This run uses the IHP SG13G2 PDK with a modified .lib file. The gates' delay, capacitance and power values were changed, so the results differ from those of the original IHP SG13G2. The other PDK files (.lef, .gds, wire RC) are unchanged.

===== config.mk =====
export PLATFORM = ihp-sg13g2
export DESIGN_NAME = pipe_hazard_ctrl
export DESIGN_NICKNAME = d
export VERILOG_FILES = /design/src/rtl/pipe_hazard_ctrl.sv
export SDC_FILE = /design/constraint.sdc
export NUM_CORES = 1
export LEC_CHECK = 0
export BUFFER_PORTS_ARGS = -buffer_cell sg13g2_buf_2
export CORE_AREA = 20 20 83 86
export DETAILED_ROUTE_END_ITERATION = 10
export DIE_AREA = 0 0 103 106
export HOLD_SLACK_MARGIN = 0.02
export LIB_FILES = /design/modified/sg13g2_stdcell_typ_1p20V_25C.lib
export PLACE_DENSITY = 0.76
export SLEW_MARGIN = 10
export SYNTH_ARGS = -nofsm -noshare
export SYNTH_HDL_FRONTEND = slang
export SYNTH_SLANG_ARGS = --single-unit

===== constraint.sdc =====
create_clock -name clk -period 1.1 [get_ports clk]
set_input_delay 0.165 -clock clk [delete_from_list [all_inputs] [get_ports clk]]
set_output_delay 0.165 -clock clk [all_outputs]
set_load 0.01 [all_outputs]

===== src/rtl/pipe_hazard_ctrl.sv =====
// pipe_hazard_ctrl: hazard controller for a 5-stage pipeline.
// Handles taken branches in MEM, load-use stalls in ID, and data-memory wait
// holds, with a sticky fault when memory stays busy too long. All state
// changes on the falling clock edge, like the pipeline registers.
// Optional build macro: HAZARD_PERF_CNT_EN adds saturating stall/flush counters;
// without it both counter outputs are constant zero.
module pipe_hazard_ctrl #(
    parameter int MEM_TIMEOUT = 255,
    parameter int CNT_W       = 16
) (
    input  logic             clk,
    input  logic             rst_n,
    input  logic [4:0]       id_rs,
    input  logic [4:0]       id_rt,
    input  logic             idex_memread,
    input  logic [4:0]       idex_rt,
    input  logic             exmem_branch,
    input  logic             exmem_zero,
    input  logic             mem_busy,
    output logic             pc_write,
    output logic             ifid_write,
    output logic             ifid_flush,
    output logic             idex_flush,
    output logic             exmem_flush,
    output logic             idex_hold,
    output logic             exmem_hold,
    output logic             pc_src,
    output logic             mem_err,
    output logic [CNT_W-1:0] stall_cnt,
    output logic [CNT_W-1:0] flush_cnt
);

    localparam logic [1:0] ST_RUN  = 2'd0;
    localparam logic [1:0] ST_HOLD = 2'd1;
    localparam logic [1:0] ST_ERR  = 2'd2;

    localparam logic [7:0] TIMEOUT_VAL = 8'(MEM_TIMEOUT);

    logic [1:0] state_q, state_d;
    logic [7:0] wait_cnt_q, wait_cnt_d;
    logic       mem_err_q, mem_err_d;

    logic branch_taken;
    logic load_use;

    // Unqualified control values, before the reset override
    logic pc_write_c, ifid_write_c, ifid_flush_c, idex_flush_c, exmem_flush_c;
    logic idex_hold_c, exmem_hold_c, pc_src_c;

    assign branch_taken = exmem_branch & exmem_zero;
    // Register 0 is hardwired, so a load "to r0" never creates a dependency
    assign load_use = idex_memread && (idex_rt != 5'd0) &&
                      ((idex_rt == id_rs) || (idex_rt == id_rt));

    // Mealy control: outputs and next state from current state and inputs
    always_comb begin
        pc_write_c    = 1'b1;
        ifid_write_c  = 1'b1;
        ifid_flush_c  = 1'b0;
        idex_flush_c  = 1'b0;
        exmem_flush_c = 1'b0;
        idex_hold_c   = 1'b0;
        exmem_hold_c  = 1'b0;
        pc_src_c      = 1'b0;
        state_d       = state_q;
        wait_cnt_d    = wait_cnt_q;
        mem_err_d     = mem_err_q;
        case (state_q)
            ST_RUN: begin
                if (mem_busy) begin
                    // Memory wait outranks everything: freeze the front of the pipe
                    pc_write_c   = 1'b0;
                    ifid_write_c = 1'b0;
                    idex_hold_c  = 1'b1;
                    exmem_hold_c = 1'b1;
                    wait_cnt_d   = 8'd1;
                    state_d      = ST_HOLD;
                end else if (branch_taken) begin
                    // The flush also squashes any load-use victim, so no stall is needed
                    pc_src_c      = 1'b1;
                    ifid_flush_c  = 1'b1;
                    idex_flush_c  = 1'b1;
                    exmem_flush_c = 1'b1;
                end else if (load_use) begin
                    pc_write_c   = 1'b0;
                    ifid_write_c = 1'b0;
                    idex_flush_c = 1'b1;
                end
            end
            ST_HOLD: begin
                if (mem_busy) begin
                    pc_write_c   = 1'b0;
                    ifid_write_c = 1'b0;
                    idex_hold_c  = 1'b1;
                    exmem_hold_c = 1'b1;
                    if (wait_cnt_q == TIMEOUT_VAL) begin
                        mem_err_d = 1'b1;
                        state_d   = ST_ERR;
                    end else if (wait_cnt_q != 8'hFF) begin
                        wait_cnt_d = wait_cnt_q + 8'd1;
                    end
                end else begin
                    // Release cycle drives idle values; hazards re-evaluate next cycle
                    state_d = ST_RUN;
                end
            end
            ST_ERR: begin
                pc_write_c   = 1'b0;
                ifid_write_c = 1'b0;
                idex_hold_c  = 1'b1;
                exmem_hold_c = 1'b1;
            end
            default: begin
                state_d = ST_RUN;
            end
        endcase
    end

    // Control state, wait counter and sticky fault flag
    always_ff @(negedge clk or negedge rst_n) begin
        if (!rst_n) begin
            state_q    <= ST_RUN;
            wait_cnt_q <= 8'd0;
            mem_err_q  <= 1'b0;
        end else begin
            state_q    <= state_d;
            wait_cnt_q <= wait_cnt_d;
            mem_err_q  <= mem_err_d;
        end
    end

    // While reset is low the pipeline must see idle controls regardless of inputs
    assign pc_write    = rst_n ? pc_write_c    : 1'b1;
    assign ifid_write  = rst_n ? ifid_write_c  : 1'b1;
    assign ifid_flush  = rst_n & ifid_flush_c;
    assign idex_flush  = rst_n & idex_flush_c;
    assign exmem_flush = rst_n & exmem_flush_c;
    assign idex_hold   = rst_n & idex_hold_c;
    assign exmem_hold  = rst_n & exmem_hold_c;
    assign pc_src      = rst_n & pc_src_c;
    assign mem_err     = mem_err_q;

`ifdef HAZARD_PERF_CNT_EN
    logic             stall_evt, flush_evt;
    logic [CNT_W-1:0] stall_cnt_q, stall_cnt_d;
    logic [CNT_W-1:0] flush_cnt_q, flush_cnt_d;

    // Events mirror the RUN priority order: busy beats branch beats load-use
    assign flush_evt = (state_q == ST_RUN) && !mem_busy && branch_taken;
    assign stall_evt = (state_q == ST_RUN) && !mem_busy && !branch_taken && load_use;

    // Saturating increment of both performance counters
    always_comb begin
        stall_cnt_d = stall_cnt_q;
        flush_cnt_d = flush_cnt_q;
        if (stall_evt && (stall_cnt_q != '1)) begin
            stall_cnt_d = stall_cnt_q + CNT_W'(1);
        end
        if (flush_evt && (flush_cnt_q != '1)) begin
            flush_cnt_d = flush_cnt_q + CNT_W'(1);
        end
    end

    // Counter registers, cleared by reset
    always_ff @(negedge clk or negedge rst_n) begin
        if (!rst_n) begin
            stall_cnt_q <= '0;
            flush_cnt_q <= '0;
        end else begin
            stall_cnt_q <= stall_cnt_d;
            flush_cnt_q <= flush_cnt_d;
        end
    end

    assign stall_cnt = stall_cnt_q;
    assign flush_cnt = flush_cnt_q;
`else
    assign stall_cnt = '0;
    assign flush_cnt = '0;
`endif

endmodule


===== ihp-sg13g2_excerpts/config.mk =====
# Some lines of ihp-sg13g2/config.mk
# The design's config.mk overrides what is set with ?=.
export DONT_USE_CELLS += \
sg13g2_lgcp_1 \
sg13g2_sighold \
sg13g2_slgcp_1 \
sg13g2_dfrbp_2
export IO_PLACER_V ?= Metal2
export IO_PLACER_H ?= Metal3
export CORE_MARGIN ?= 17.5
export PLACE_DENSITY ?= 0.65
export MIN_ROUTING_LAYER    ?= Metal2
export MAX_ROUTING_LAYER    ?= Metal5

===== ihp-sg13g2_excerpts/tech.lef =====
# Some lines of ihp-sg13g2/lef/sg13g2_tech.lef
LAYER Metal2
  TYPE ROUTING ;
  DIRECTION VERTICAL ;
  PITCH 0.48 ;
  WIDTH 0.20 ;
END Metal2
LAYER Metal3
  TYPE ROUTING ;
  DIRECTION HORIZONTAL ;
  PITCH 0.42 ;
  WIDTH 0.20 ;
END Metal3
LAYER Metal4
  TYPE ROUTING ;
  DIRECTION VERTICAL ;
  PITCH 0.48 ;
  WIDTH 0.20 ;
END Metal4
LAYER Metal5
  TYPE ROUTING ;
  DIRECTION HORIZONTAL ;
  PITCH 0.42 ;
  WIDTH 0.20 ;
END Metal5
# Some lines of ihp-sg13g2/lef/sg13g2_stdcell.lef
SITE CoreSite
  CLASS CORE ;
  SIZE 0.48 BY 3.78 ;
END CoreSite

===== ihp-sg13g2_excerpts/setRC.tcl =====
# Some lines of ihp-sg13g2/setRC.tcl
# kohm/um and pF/um, for estimates until the routed wires are extracted.
set_layer_rc -layer Metal2 -resistance 2.53519E-03 -capacitance 1.69121E-04
set_layer_rc -layer Metal3 -resistance 1.54329E-03 -capacitance 1.82832E-04
set_layer_rc -layer Metal4 -resistance 6.31424E-04 -capacitance 1.66454E-04
set_layer_rc -layer Metal5 -resistance 6.84051E-04 -capacitance 8.57431E-05
set_wire_rc -signal -resistance 2.07259E-03 -capacitance 1.73072E-04
set_wire_rc -clock -resistance 2.48603E-03 -capacitance 1.44812E-04

===== ihp-sg13g2_excerpts/modified/cells.lib =====
/* Modified .lib (not the original IHP SG13G2 values) */
/* Excerpt of the modified library that the flow read. It holds, for a selection of cell families,
   the type with the most instances after synthesis of run 1. The tables are samples, cut to their
   first index points. Other cells, attributes and tables are omitted. */
/* /design/modified/sg13g2_stdcell_typ_1p20V_25C.lib (modified) */
library (sg13g2_stdcell_typ_1p20V_25C) {
  delay_model : table_lookup;
  capacitive_load_unit (1,pf);
  leakage_power_unit : "1pW";
  time_unit : "1ns";
  voltage_unit : "1V";
  nom_voltage : 1.2;
  power_lut_template (POWER_7x7ds1) {
    variable_1 : input_transition_time;
    variable_2 : total_output_net_capacitance;
  }
  lu_table_template (TIMING_DELAY_7x7ds1) {
    variable_1 : input_net_transition;
    variable_2 : total_output_net_capacitance;
  }
  power_lut_template (passive_POWER_7x1ds1) {
    variable_1 : input_transition_time;
  }
  cell (sg13g2_a21oi_1) {
    area : 9.072;
    cell_leakage_power : 172.86;
    pin (Y) {
      direction : "output";
      function : "!((A1*A2)+B1)";
      timing () {
        related_pin : "A1";
        timing_sense : negative_unate;
        timing_type : combinational;
        cell_rise (TIMING_DELAY_7x7ds1) {
          index_1 ("0.0186, 0.0966, 0.174");
          index_2 ("0.001, 0.0234");
          values ( \
            "0.0375282, 0.142962", \
            "0.0581182, 0.16893", \
            "0.0693893, 0.190762" \
          );
        }
      }
    }
    pin (A1) {
      direction : "input";
      capacitance : 0.0029235;
    }
    pin (A2) {
      direction : "input";
      capacitance : 0.00295801;
    }
    pin (B1) {
      direction : "input";
      capacitance : 0.00279194;
    }
  }
  cell (sg13g2_and2_1) {
    area : 9.072;
    cell_leakage_power : 162.38;
    pin (X) {
      direction : "output";
      function : "(A*B)";
      timing () {
        related_pin : "A";
        timing_sense : positive_unate;
        timing_type : combinational;
        cell_rise (TIMING_DELAY_7x7ds1) {
          index_1 ("0.0186, 0.0966, 0.174");
          index_2 ("0.001, 0.0234");
          values ( \
            "0.0623196, 0.126977", \
            "0.092578, 0.15815", \
            "0.112434, 0.178783" \
          );
        }
      }
    }
    pin (A) {
      direction : "input";
      capacitance : 0.00335618;
    }
    pin (B) {
      direction : "input";
      capacitance : 0.00334768;
    }
  }
  cell (sg13g2_buf_1) {
    area : 7.2576;
    cell_leakage_power : 182.023;
    pin (X) {
      direction : "output";
      function : "A";
      timing () {
        related_pin : "A";
        timing_sense : positive_unate;
        timing_type : combinational;
        cell_rise (TIMING_DELAY_7x7ds1) {
          index_1 ("0.0186, 0.0966, 0.174");
          index_2 ("0.001, 0.0234, 0.039");
          values ( \
            "0.0387667, 0.0899457, 0.123935", \
            "0.06472, 0.116398, 0.150443", \
            "0.0809546, 0.133208, 0.167188" \
          );
        }
      }
      internal_power () {
        related_pin : "A";
        rise_power (POWER_7x7ds1) {
          index_1 ("0.0186, 0.0966");
          index_2 ("0.001, 0.0234");
          values ( \
            "0.00617157, 0.00661437", \
            "0.00587849, 0.00624144" \
          );
        }
      }
    }
    pin (A) {
      direction : "input";
      capacitance : 0.00235393;
    }
  }
  cell (sg13g2_dfrbpq_1) {
    area : 48.9888;
    cell_leakage_power : 433.939;
    pin (Q) {
      direction : "output";
      function : "IQ";
      timing () {
        related_pin : "CLK";
        timing_sense : non_unate;
        timing_type : rising_edge;
        cell_rise (TIMING_DELAY_7x7ds1) {
          index_1 ("0.0186, 0.0966");
          index_2 ("0.001, 0.0234");
          values ( \
            "0.192264, 0.272514", \
            "0.238476, 0.319433" \
          );
        }
      }
    }
    pin (CLK) {
      direction : "input";
      capacitance : 0.00276968;
      internal_power () {
        rise_power (passive_POWER_7x1ds1) {
          index_1 ("0.0186, 0.0966");
          values ( \
            "0.0118201, 0.0114067" \
          );
        }
      }
    }
    pin (D) {
      direction : "input";
      capacitance : 0.00141962;
    }
    pin (RESET_B) {
      direction : "input";
      capacitance : 0.00508666;
    }
    ff (IQ,IQN) {
      clear : "RESET_B'";
      clocked_on : "CLK";
      next_state : "D";
    }
  }
  cell (sg13g2_inv_1) {
    area : 5.4432;
    cell_leakage_power : 58.593;
    pin (Y) {
      direction : "output";
      function : "!(A)";
      timing () {
        related_pin : "A";
        timing_sense : negative_unate;
        timing_type : combinational;
        cell_rise (TIMING_DELAY_7x7ds1) {
          index_1 ("0.0186, 0.0966");
          index_2 ("0.001, 0.0234, 0.039");
          values ( \
            "0.0158348, 0.0653706, 0.0986655", \
            "0.0306717, 0.0980818, 0.132703" \
          );
        }
      }
    }
    pin (A) {
      direction : "input";
      capacitance : 0.00355564;
    }
  }
  cell (sg13g2_nand2_1) {
    area : 7.2576;
    cell_leakage_power : 84.4954;
    pin (Y) {
      direction : "output";
      function : "!(A*B)";
      timing () {
        related_pin : "A";
        timing_sense : negative_unate;
        timing_type : combinational;
        cell_rise (TIMING_DELAY_7x7ds1) {
          index_1 ("0.0186, 0.0966, 0.174");
          index_2 ("0.001, 0.0234");
          values ( \
            "0.0247626, 0.0946777", \
            "0.0476391, 0.141169", \
            "0.0590554, 0.178006" \
          );
        }
      }
    }
    pin (A) {
      direction : "input";
      capacitance : 0.00372285;
    }
    pin (B) {
      direction : "input";
      capacitance : 0.00384177;
    }
  }
  cell (sg13g2_nor2_1) {
    area : 7.2576;
    cell_leakage_power : 89.5574;
    pin (Y) {
      direction : "output";
      function : "!(A+B)";
      timing () {
        related_pin : "A";
        timing_sense : negative_unate;
        timing_type : combinational;
        cell_rise (TIMING_DELAY_7x7ds1) {
          index_1 ("0.0186, 0.0966");
          index_2 ("0.001, 0.0234, 0.039");
          values ( \
            "0.0339778, 0.140063, 0.212784", \
            "0.0531446, 0.165272, 0.238238" \
          );
        }
      }
    }
    pin (A) {
      direction : "input";
      capacitance : 0.00437858;
    }
    pin (B) {
      direction : "input";
      capacitance : 0.00420345;
    }
  }
  cell (sg13g2_o21ai_1) {
    area : 9.072;
    cell_leakage_power : 101.312;
    pin (Y) {
      direction : "output";
      function : "!((A1+A2)*B1)";
      timing () {
        related_pin : "A1";
        timing_sense : negative_unate;
        timing_type : combinational;
        cell_rise (TIMING_DELAY_7x7ds1) {
          index_1 ("0.0186, 0.0966, 0.174");
          index_2 ("0.001, 0.0234");
          values ( \
            "0.0761993, 0.254935", \
            "0.108697, 0.291876", \
            "0.129828, 0.323492" \
          );
        }
      }
    }
    pin (A1) {
      direction : "input";
      capacitance : 0.00350641;
    }
    pin (A2) {
      direction : "input";
      capacitance : 0.00347422;
    }
    pin (B1) {
      direction : "input";
      capacitance : 0.00333802;
    }
  }
  cell (sg13g2_or4_1) {
    area : 14.5152;
    cell_leakage_power : 122.868;
    pin (X) {
      direction : "output";
      function : "(A+B+C+D)";
      timing () {
        related_pin : "A";
        timing_sense : positive_unate;
        timing_type : combinational;
        cell_rise (TIMING_DELAY_7x7ds1) {
          index_1 ("0.0186, 0.0966");
          index_2 ("0.001, 0.0234, 0.039");
          values ( \
            "0.071603, 0.145422, 0.192259", \
            "0.117268, 0.190925, 0.237777" \
          );
        }
      }
    }
    pin (A) {
      direction : "input";
      capacitance : 0.0031313;
    }
    pin (B) {
      direction : "input";
      capacitance : 0.00302155;
    }
    pin (C) {
      direction : "input";
      capacitance : 0.00298191;
    }
    pin (D) {
      direction : "input";
      capacitance : 0.00288257;
    }
  }
  cell (sg13g2_tielo) {
    area : 7.2576;
    cell_leakage_power : 61.3189;
    pin (L_LO) {
      direction : "output";
      function : "0";
    }
  }
  cell (sg13g2_xor2_1) {
    area : 14.5152;
    cell_leakage_power : 184.817;
    pin (X) {
      direction : "output";
      function : "(A^B)";
      timing () {
        related_pin : "A";
        timing_sense : non_unate;
        timing_type : combinational;
        cell_rise (TIMING_DELAY_7x7ds1) {
          index_1 ("0.0186, 0.0966, 0.174");
          index_2 ("0.001, 0.0234");
          values ( \
            "0.0411083, 0.133467", \
            "0.0611377, 0.156637", \
            "0.073395, 0.176141" \
          );
        }
      }
      internal_power () {
        related_pin : "B";
        rise_power (POWER_7x7ds1) {
          index_1 ("0.0186, 0.0966, 0.174");
          index_2 ("0.001, 0.0234");
          values ( \
            "0.00586302, 0.00551756", \
            "0.00528805, 0.00524224", \
            "0.00515962, 0.0051771" \
          );
        }
      }
    }
    pin (A) {
      direction : "input";
      capacitance : 0.00821574;
    }
    pin (B) {
      direction : "input";
      capacitance : 0.00734392;
    }
  }
}

The following results are with the modified .lib, not the original.
; Use of the excerpt's cells after synthesis of run 1
[synth_cells_by_type]
columns = cell_type, count, area_um2
row1 = buf_1, 36, 261.3
row2 = dfrbpq_1, 11, 538.9
row3 = nand2_1, 11, 79.8
row4 = xor2_1, 10, 145.2
row5 = a21oi_1, 9, 81.6
row6 = o21ai_1, 7, 63.5
row7 = nor2_1, 6, 43.5
row8 = inv_1, 5, 27.2
row9 = and2_1, 2, 18.1
row10 = or4_1, 1, 14.5
row11 = tielo, 1, 7.3
row12 = types not in the excerpt (12), 23, 246.7
row13 = total, 122, 1527.7

The following results are with the modified .lib, not the original.
==> impl_metrics.yaml, run 1 <==
timing:
  setup_violations: 17
  final_max_slew_viol_count: 0
  drv_fanout: 0
  slew_headroom: 0.9377
  hold_viol: 0
  fin_tns_setup_ps: -3650
  clock-skew-final_ps: 12.97
  final.setup.worst_slack_ps: -373.3
  rsz0062_at_grt: "true"
  whs_ps: 338.0
  worst_pin_slew_ps: 156.2
yosys:
  seq_area_frac_synth: 0.3527
  synth_commonest_cells: "36 x buf_1, 11 x dfrbpq_1, 11 x nand2_1"
  synthDistinctLibCells: 23
  yosysMostFrequentCell: "buf_1"
  synth_top_area_frac: 0.3527
  yosysTopAreaCell: "dfrbpq_1"
  synthCells: 122
  synth_area_leaders: "dfrbpq_1 35%, buf_1 17%, xor2_1 9.5%"
  synth_warnings: 1
  ys.flop_type: "dfrbpq_1"
  syn_area_per_cell_sq_um: 12.52
  ys_ff_latch: 11
  synth_area_sq_um: 1528
cts:
  cts_num_sinks: 11
  cts_max_level: 1
  clock_path_buffers: 2
  cts_tree: "done"
  root_buffer: "buf_2"
  clk_pin_slew_ps: 30
  insertion_delay_ps: 170
  cts_buffers: 3
route:
  drtIter0Drc: 71
  ant_nets: 0
  routed_via_density: 4.809
  first_pass_iters: 4
  dr_total_vias: 880
  wl_microns: 4148
  remaining_drc_errors: 0
  wl_per_cell_microns: 22.67
global_route:
  antenna_found_initial: 0
  grt_pass1_vias: 915
  overflow: 0
  grt_max_degree: 8
  grt_pass1_wl_microns: 6163
  track_usage: 0.05337
power_and_ir_drop:
  peakVddDrop_uv: 2251
  leakage_nw: 123.4
  p_per_area_nw_per_um2: 517.6
die:
  rows: 16
  core_sq_um: 3774
  initial_core_util: 0.4048
  tap_cells: 0
  fp.dieW_microns: 103
  die_area_sq_um: 10920
  io_pins: 62
  die_height_microns: 106
hold_path:
  hp-class: "register to register"
cells_and_area:
  final_layout_size_suffix_gt1_frac: 0.3279
  num-fill-cells: 225
  nets: 205
  n_antenna_cell: 0
  syn_to_final_growth_pct: 41.33
  utilization: 0.5721
critical_path:
  critPathLaunchType: "register"
  critPathRequiredTime_ps: 940
  arrival_ps: 1310
  worstSetupEndpointType: "output port"
  path_class: "register to output port"
  cp_max_fo: 3
placed_design:
  io_buffers: 29
  dp_hpwl_microns: 3442
  gp_congestion: 0.5718
run_status:
  violations: "negative setup slack"
  status: "complete, but fails checks"
job:
  cap_violations: 0
[cells in the final DEF (no fill, tap or decap), types with 3 or more instances in the layout]
master / netlist / layout
nand2b_1: 3 / 3
dfrbpq_2: 0 / 5
a21oi_1: 9 / 6
nor2_1: 6 / 5
inv_1: 5 / 14
dfrbpq_1: 11 / 6
tielo: 1 / 32
nor3_2: 1 / 3
nor3_1: 5 / 3
nand2_2: 0 / 3
nand2_1: 11 / 8
o21ai_1: 7 / 7
buf_2: 0 / 37
a21oi_2: 0 / 3
buf_1: 36 / 15
a21o_1: 4 / 3
xor2_1: 10 / 10
[state kept, by name, indices dropped and copies added, names as in the netlist]
register / flops
mem_err: 1
state_q: 2
wait_cnt_q: 8
[per-stage QoR]
stage / cells / area, sq um / power [mW] / worst slack [ps]
finish: 183 / 2159 / 1.117 / -373.3
global route: 183 / 2159 / 1.171 / -421.5
CTS: 182 / 2117 / 1.093 / -357.9
detailed placement: 164 / 1936 / 0.8732 / -283.6
global placement: 164 / 1936 / 0.8651 / -264.7
floorplan: 153 / 1787 / 0.8107 / -309.3
[cells by family after synthesis]
| group | share of synthesized area |
|---|---|
| compound gates | 0.1354 |
| xor+xnor | 0.09501 |
| buf+inv | 0.1888 |
| flops | 0.3527 |
| other cells | 0.004751 |
| simple gates | 0.2233 |
[worst max-delay path, cell delays in order (launching register included)]
cell and delay, ps:
dfrbpq_2 230, nand2b_1 120, buf_1 70, a21oi_2 60
a21oi_2 30, buf_2 70
[layer usage]
| metal | wire length (microns) | GRT usage |
|---|---|---|
| Metal3 | 1494 | 0.07307 |
| Metal2 | 2537 | 0.1526 |
| Metal4 | 116 | 0 |
| Metal5 | 0 | 0 |
[layout make-up]
cell class | count | area, sq um | share of cell area
Clock buffer | 3 | 27.22 | 0.01261
Clock inverter | 12 | 65.32 | 0.03025
Inverter | 4 | 25.40 | 0.01176
Multi-Input combinational cell | 69 | 751.2 | 0.3479
Sequential cell | 11 | 547.9 | 0.2538
Tie cell | 32 | 232.2 | 0.1076
Timing Repair Buffer | 52 | 509.8 | 0.2361
[power by group]
group | internal [mW] | switching [mW] | total [mW]
Clock | 0.0931 | 0.160 | 0.253
Sequential | 0.627 | 0.0221 | 0.649
Combinational | 0.0896 | 0.125 | 0.215
Total | 0.810 | 0.307 | 1.12
[worst paths after layout]
kind	startpoint	to	slack, ps	depth (start not counted)
setup / recovery	state_q[1]	ifid_write	-370	5
hold / removal	wait_cnt_q[7]	wait_cnt_q[7]	340	2
setup reg to reg	wait_cnt_q[5]	wait_cnt_q[0]	-40	7
hold reg to reg	wait_cnt_q[7]	wait_cnt_q[7]	340	2
max in group asynchronous	rst_n	wait_cnt_q[5]	230	2
min in group asynchronous	rst_n	mem_err	770	1
[what timing repair did]
action                                  CTS  global route
setup buffers                             4             2
gates resized for setup                  11             9
pin swaps                                 4             2
endpoints found under the setup margin   17            19
hold buffers                              0             0
Note: power is estimated with default switching activity, not from simulation.
==> inputs of run 2 (changes only) <==
--- a/config.mk
+++ b/config.mk
@@ -6,9 +6,9 @@
 export NUM_CORES = 1
 export LEC_CHECK = 0
 export BUFFER_PORTS_ARGS = -buffer_cell sg13g2_buf_2
-export CORE_AREA = 20 20 83 86
+export CORE_AREA = 25 25 88 91
 export DETAILED_ROUTE_END_ITERATION = 10
-export DIE_AREA = 0 0 103 106
+export DIE_AREA = 0 0 113 116
 export HOLD_SLACK_MARGIN = 0.02
 export LIB_FILES = /design/modified/sg13g2_stdcell_typ_1p20V_25C.lib
 export PLACE_DENSITY = 0.76
The following results are with the modified .lib, not the original.
==> impl_metrics.yaml, run 2 (synthesized netlist as in run 1, its figures left out) <==
run_status:
  status: "complete, but fails checks"
  violations: "negative setup slack"
timing:
  drv_fanout: 0
  final.setup.worst_slack_ps: -354.2
  slew_headroom: 0.9189
  final_max_slew_viol_count: 0
  setup_violations: 17
  fin_tns_setup_ps: -3662
  rsz0062_at_grt: "true"
  hold_viol: 0
  worst_pin_slew_ps: 203.3
  clock-skew-final_ps: 9.254
power_and_ir_drop:
  pwr-share-comb: 0.216
  p_per_area_nw_per_um2: 498.6
  clockPowerShare: 0.216
  intPower_uw: 822.3
  pwr-share-seq: 0.568
  peakVddDrop_uv: 2566
  switchingPower_uw: 304.7
  p_sw_frac: 0.2703
  power_mw: 1.127
  leakage_nw: 138.9
cts:
  clk_pin_slew_ps: 20
  clock_path_buffers: 2
  holdBufCountCts: 0
  cts_tree: "done"
  cts_max_level: 1
  cts_buffers: 3
  root_buffer: "buf_2"
  insertion_delay_ps: 160
  cts_num_sinks: 11
global_route:
  antenna_found_initial: 0
  grt_max_degree: 9
  track_usage: 0.04728
  grt_pass1_wl_microns: 6696
  overflow: 0
  grt_pass1_vias: 940
cells_and_area:
  ff_latch_area_sq_um: 544.3
  final_layout_size_suffix_gt1_frac: 0.3245
  layout_commonest_cell: "buf_2"
  num-fill-cells: 226
  utilization: 0.5638
  largest_reg_flops: 8
  n_antenna_cell: 0
  largest-register: "wait_cnt_q"
  multi_input_area_sq_um: 756.6
  final_cell_mix: "36 x buf_2, 32 x tielo, 18 x buf_1"
  syn_to_final_growth_pct: 47.98
  nets: 210
die:
  die_area_sq_um: 13110
  rows: 17
  die_height_microns: 116
  fp.dieW_microns: 113
  initial_core_util: 0.3810
  core_sq_um: 4010
  tap_cells: 0
  io_pins: 62
route:
  dr_wl_metal3_microns: 1714
  wl_microns: 4586
  first_pass_iters: 4
  drtIter0Drc: 45
  routed_via_density: 4.782
  ant_nets: 0
  wl_per_cell_microns: 24.39
  dr_total_vias: 899
  remaining_drc_errors: 0
  wl_metal4_microns: 177
  wl_metal2_microns: 2694
critical_path:
  cpMaxStageDelayCell: "dfrbpq_2"
  critPathRequiredTime_ps: 940
  cp_max_fo: 3
  slowest_delay_ps: 220
  crit_buf_inv: 2
  critPathLaunchType: "register"
  arrival_ps: 1290
  path_class: "register to output port"
  critPathTopFamily: "flip-flops"
  crit_chain: "inv_2 -> nand2_2 -> nor4_2 -> buf_2"
  worstSetupEndpointType: "output port"
placed_design:
  gp_congestion: 0.5634
  io_buffers: 29
  dp_hpwl_microns: 3824
hold_path:
  hp-class: "register to register"
job:
  cap_violations: 0
==> run 2: worst register-to-register path: cells and delay by family (launching register included) <==
family | cells | stage delay [ps]
buf+inv | 3 | 250
flops | 1 | 230
compound gates | 1 | 50
simple gates | 4 | 430
==> run 2: per-stage QoR <==
stage | hold WS (ps) | cells | setup slack (ps) | area [sq um]
after detailed placement | 323.5 | 172 | -288.1 | 2001
after global routing | 356.6 | 188 | -434.9 | 2261
after global placement | 325.5 | 172 | -255.5 | 2001
after floorplan | 307.4 | 153 | -309.3 | 1787
after CTS | 332.7 | 187 | -363.0 | 2179
final | 332.3 | 188 | -354.2 | 2261
==> run 2: layer usage <==
metal / share of wire / up-vias / global-route usage
Metal1: - / 474 / -
Metal2: 0.59 / 395 / 0.1301
Metal3: 0.37 / 30 / 0.06551
Metal4: 0.039 / 0 / 0
Metal5: 0 / - / 0
==> run 2: repair_timing <==
item / 4_1_cts / 5_1_grt
pin swaps: 4 / 7
setup buffers: 1 / 2
gates resized for setup: 9 / 15
endpoints found under the setup margin: 18 / 19
==> run 2: area by class of cell <==
cell class	count	share of cell area
clock buffer	3	0.01204
clock inverter	12	0.02889
inverter	4	0.01284
multi-input combinational	69	0.3347
sequential	11	0.2408
tie	32	0.1027
timing repair buffer	57	0.2681
==> run 2: power groups by stage <==
stage | Combinational (mW) | Sequential, mW | Clock (mW)
6_report | 0.243 | 0.640 | 0.244
5_1_grt | 0.266 | 0.642 | 0.277
2_1_floorplan | 0.118 | 0.646 | 0.0464
4_1_cts | 0.211 | 0.640 | 0.244
3_5_place_dp | 0.195 | 0.643 | 0.0464
3_3_place_gp | 0.189 | 0.641 | 0.0464
==> run 2: worst paths after layout <==
kind,start,endpoint,slack [ps],depth (start not counted)
worst max-delay path,state_q[0],pc_src,-350,4
worst min-delay path,wait_cnt_q[7],wait_cnt_q[7],330,2
worst max register to register,wait_cnt_q[4],wait_cnt_q[0],-30,8
worst min register to register,wait_cnt_q[7],wait_cnt_q[7],330,2
max in group asynchronous,rst_n,wait_cnt_q[2],250,2
min in group asynchronous,rst_n,wait_cnt_q[1],800,2
==> inputs of run 3 (changes only) <==
--- a/config.mk
+++ b/config.mk
@@ -6,13 +6,14 @@
 export NUM_CORES = 1
 export LEC_CHECK = 0
 export BUFFER_PORTS_ARGS = -buffer_cell sg13g2_buf_2
-export CORE_AREA = 25 25 88 91
+export CELL_PAD_IN_SITES_DETAIL_PLACEMENT = 1
+export CELL_PAD_IN_SITES_GLOBAL_PLACEMENT = 1
+export CORE_MARGIN = 25
+export CORE_UTILIZATION = 28
 export DETAILED_ROUTE_END_ITERATION = 10
-export DIE_AREA = 0 0 113 116
 export HOLD_SLACK_MARGIN = 0.02
 export LIB_FILES = /design/modified/sg13g2_stdcell_typ_1p20V_25C.lib
-export PLACE_DENSITY = 0.76
-export SLEW_MARGIN = 10
+export PLACE_DENSITY_LB_ADDON = 0.1
 export SYNTH_ARGS = -nofsm -noshare
 export SYNTH_HDL_FRONTEND = slang
 export SYNTH_SLANG_ARGS = --single-unit
The following results are with the modified .lib, not the original.
==> impl_metrics.yaml, run 3 (synthesized netlist as in run 1, its figures left out) <==
placed_design:
  gp_congestion: 0.5461
  placed_cell_area_sq_um: 2018
  place_inst: 171
  pre_cts_ws_ps: -328.8
  io_buffers: 29
  dp_hpwl_microns: 4102
global_route:
  grt_pass1_vias: 951
  track_usage: 0.04169
  antenna_found_initial: 0
  overflow: 0
  grt_pass1_wl_microns: 7041
  grt_max_degree: 8
die:
  die_area_sq_um: 15340
  die_height_microns: 123.9
  tap_cells: 0
  fp.dieW_microns: 123.9
  rows: 19
  core_sq_um: 5240
  io_pins: 62
  initial_core_util: 0.2916
cells_and_area:
  design_area_sq_um: 2326
  largest_reg_flops: 8
  n_antenna_cell: 0
  multi_input_area_sq_um: 771.1
  final_layout_size_suffix_gt1_frac: 0.3438
  nets: 214
  ff_latch_area_sq_um: 544.3
  largest-register: "wait_cnt_q"
  syn_to_final_growth_pct: 52.26
  num-fill-cells: 412
  layout_commonest_cell: "buf_2"
  final_cell_mix: "34 x buf_2, 32 x tielo, 20 x buf_1"
  fin_cells: 192
timing:
  setup_violations: 18
  slew_headroom: 0.9266
  worst_pin_slew_ps: 184.0
  drv_fanout: 0
  hold_viol: 0
  final.setup.worst_slack_ps: -341.4
  rsz0062_at_grt: "true"
  final_max_slew_viol_count: 0
  clock-skew-final_ps: 4.035
cts:
  root_buffer: "buf_4"
  clk_pin_slew_ps: 20
  holdBufCountCts: 0
  clock_path_buffers: 2
  insertion_delay_ps: 140
  cts_tree: "done"
  cts_num_sinks: 11
  cts_max_level: 1
  cts_buffers: 3
critical_path:
  critPathLaunchType: "register"
  slowest_delay_ps: 220
  crit_buf_inv: 2
  critPathTopFamily: "simple AND/OR/NAND/NOR gates"
  crit_chain: "inv_2 -> nand2_2 -> nor4_2 -> buf_2"
  arrival_ps: 1280
  cp_max_fo: 3
  cpMaxStageDelayCell: "dfrbpq_2"
  path_class: "register to output port"
  critPathRequiredTime_ps: 940
  worstSetupEndpointType: "output port"
power_and_ir_drop:
  p_per_area_nw_per_um2: 513.3
  pwr-share-comb: 0.207
  intPower_uw: 876.6
  peakVddDrop_uv: 1404
  leakage_nw: 192.8
  p_sw_frac: 0.2656
  clockPowerShare: 0.254
  switchingPower_uw: 317.2
  pwr-share-seq: 0.539
route:
  first_pass_iters: 4
  remaining_drc_errors: 0
  routed_via_density: 4.484
  dr_total_vias: 861
  wl_microns: 4875
  drtIter0Drc: 40
  ant_nets: 0
  wl_per_cell_microns: 25.39
run_status:
  status: "complete, but fails checks"
  violations: "negative setup slack"
job:
  cap_violations: 0
hold_path:
  hp-class: "register to register"
run 3: cell types whose count changed in the layout (fill, tap and decap cells not counted), sizes merged:
cell  delta
buf      +4
run 3: power groups by stage:
stage,logic (mW),clock network [mW],registers [mW]
finish,0.248,0.303,0.644
global route,0.271,0.330,0.647
CTS,0.219,0.302,0.641
detailed placement,0.200,0.0464,0.644
global placement,0.192,0.0464,0.643
floorplan,0.118,0.0464,0.646
run 3: stage by stage:
step / power [mW] / utilization / hold slack [ps] / TNS [ps]
after detailed placement: 0.8911 / 0.3850 / 336.4 / -4189
after global routing: 1.247 / 0.4439 / 375.2 / -4101
after CTS: 1.162 / 0.4256 / 346.1 / -3913
final: 1.194 / 0.4439 / 337.4 / -3470
after floorplan: 0.8107 / - / 307.4 / -2677
after global placement: 0.8822 / 0.3850 / 319.6 / -3989
run 3: timing repair:
action / CTS / global route
gates cloned: 0 / 0
pin swaps: 6 / 1
setup buffers: 5 / 6
endpoints found under the setup margin: 18 / 19
resized for setup: 9 / 17
run 3: per-layer routing:
| metal | track usage | part of all wire | up-vias | wire length (microns) |
|---|---|---|---|---|
| Metal1 | - | - | 486 | - |
| Metal2 | 0.1134 | 0.61 | 367 | 2950 |
| Metal3 | 0.05970 | 0.39 | 8 | 1909 |
| Metal4 | 0 | 0.0031 | 0 | 15 |
| Metal5 | 0 | 0 | - | 0 |
run 3: path summary, 6_finish.rpt:
check | to | cells past startpoint | slack, ps | startpoint
worst max-delay path | pc_src | 4 | -340 | state_q[0]
worst min-delay path | wait_cnt_q[7] | 2 | 340 | wait_cnt_q[7]
worst max register to register | wait_cnt_q[3] | 8 | 10 | wait_cnt_q[5]
worst min register to register | wait_cnt_q[7] | 2 | 340 | wait_cnt_q[7]
max in group asynchronous | wait_cnt_q[3] | 2 | 220 | rst_n
min in group asynchronous | wait_cnt_q[6] | 2 | 830 | rst_n
run 3: final cells by class:
| cell class | instances | area share |
|---|---|---|
| clock buffers | 3 | 0.01872 |
| flip-flops and latches | 11 | 0.2340 |
| repair buffers | 61 | 0.2769 |
| clock inverters | 12 | 0.02808 |
| inverters | 4 | 0.01092 |
| multi-input cells | 69 | 0.3315 |
| tie cells | 32 | 0.09984 |
run 3: tightest hold or removal path, delay by kind of cell (launching register included):
family | cells | cell delay (ps)
flip-flops | 1 | 240
AO/OA/AOI/OAI | 2 | 60
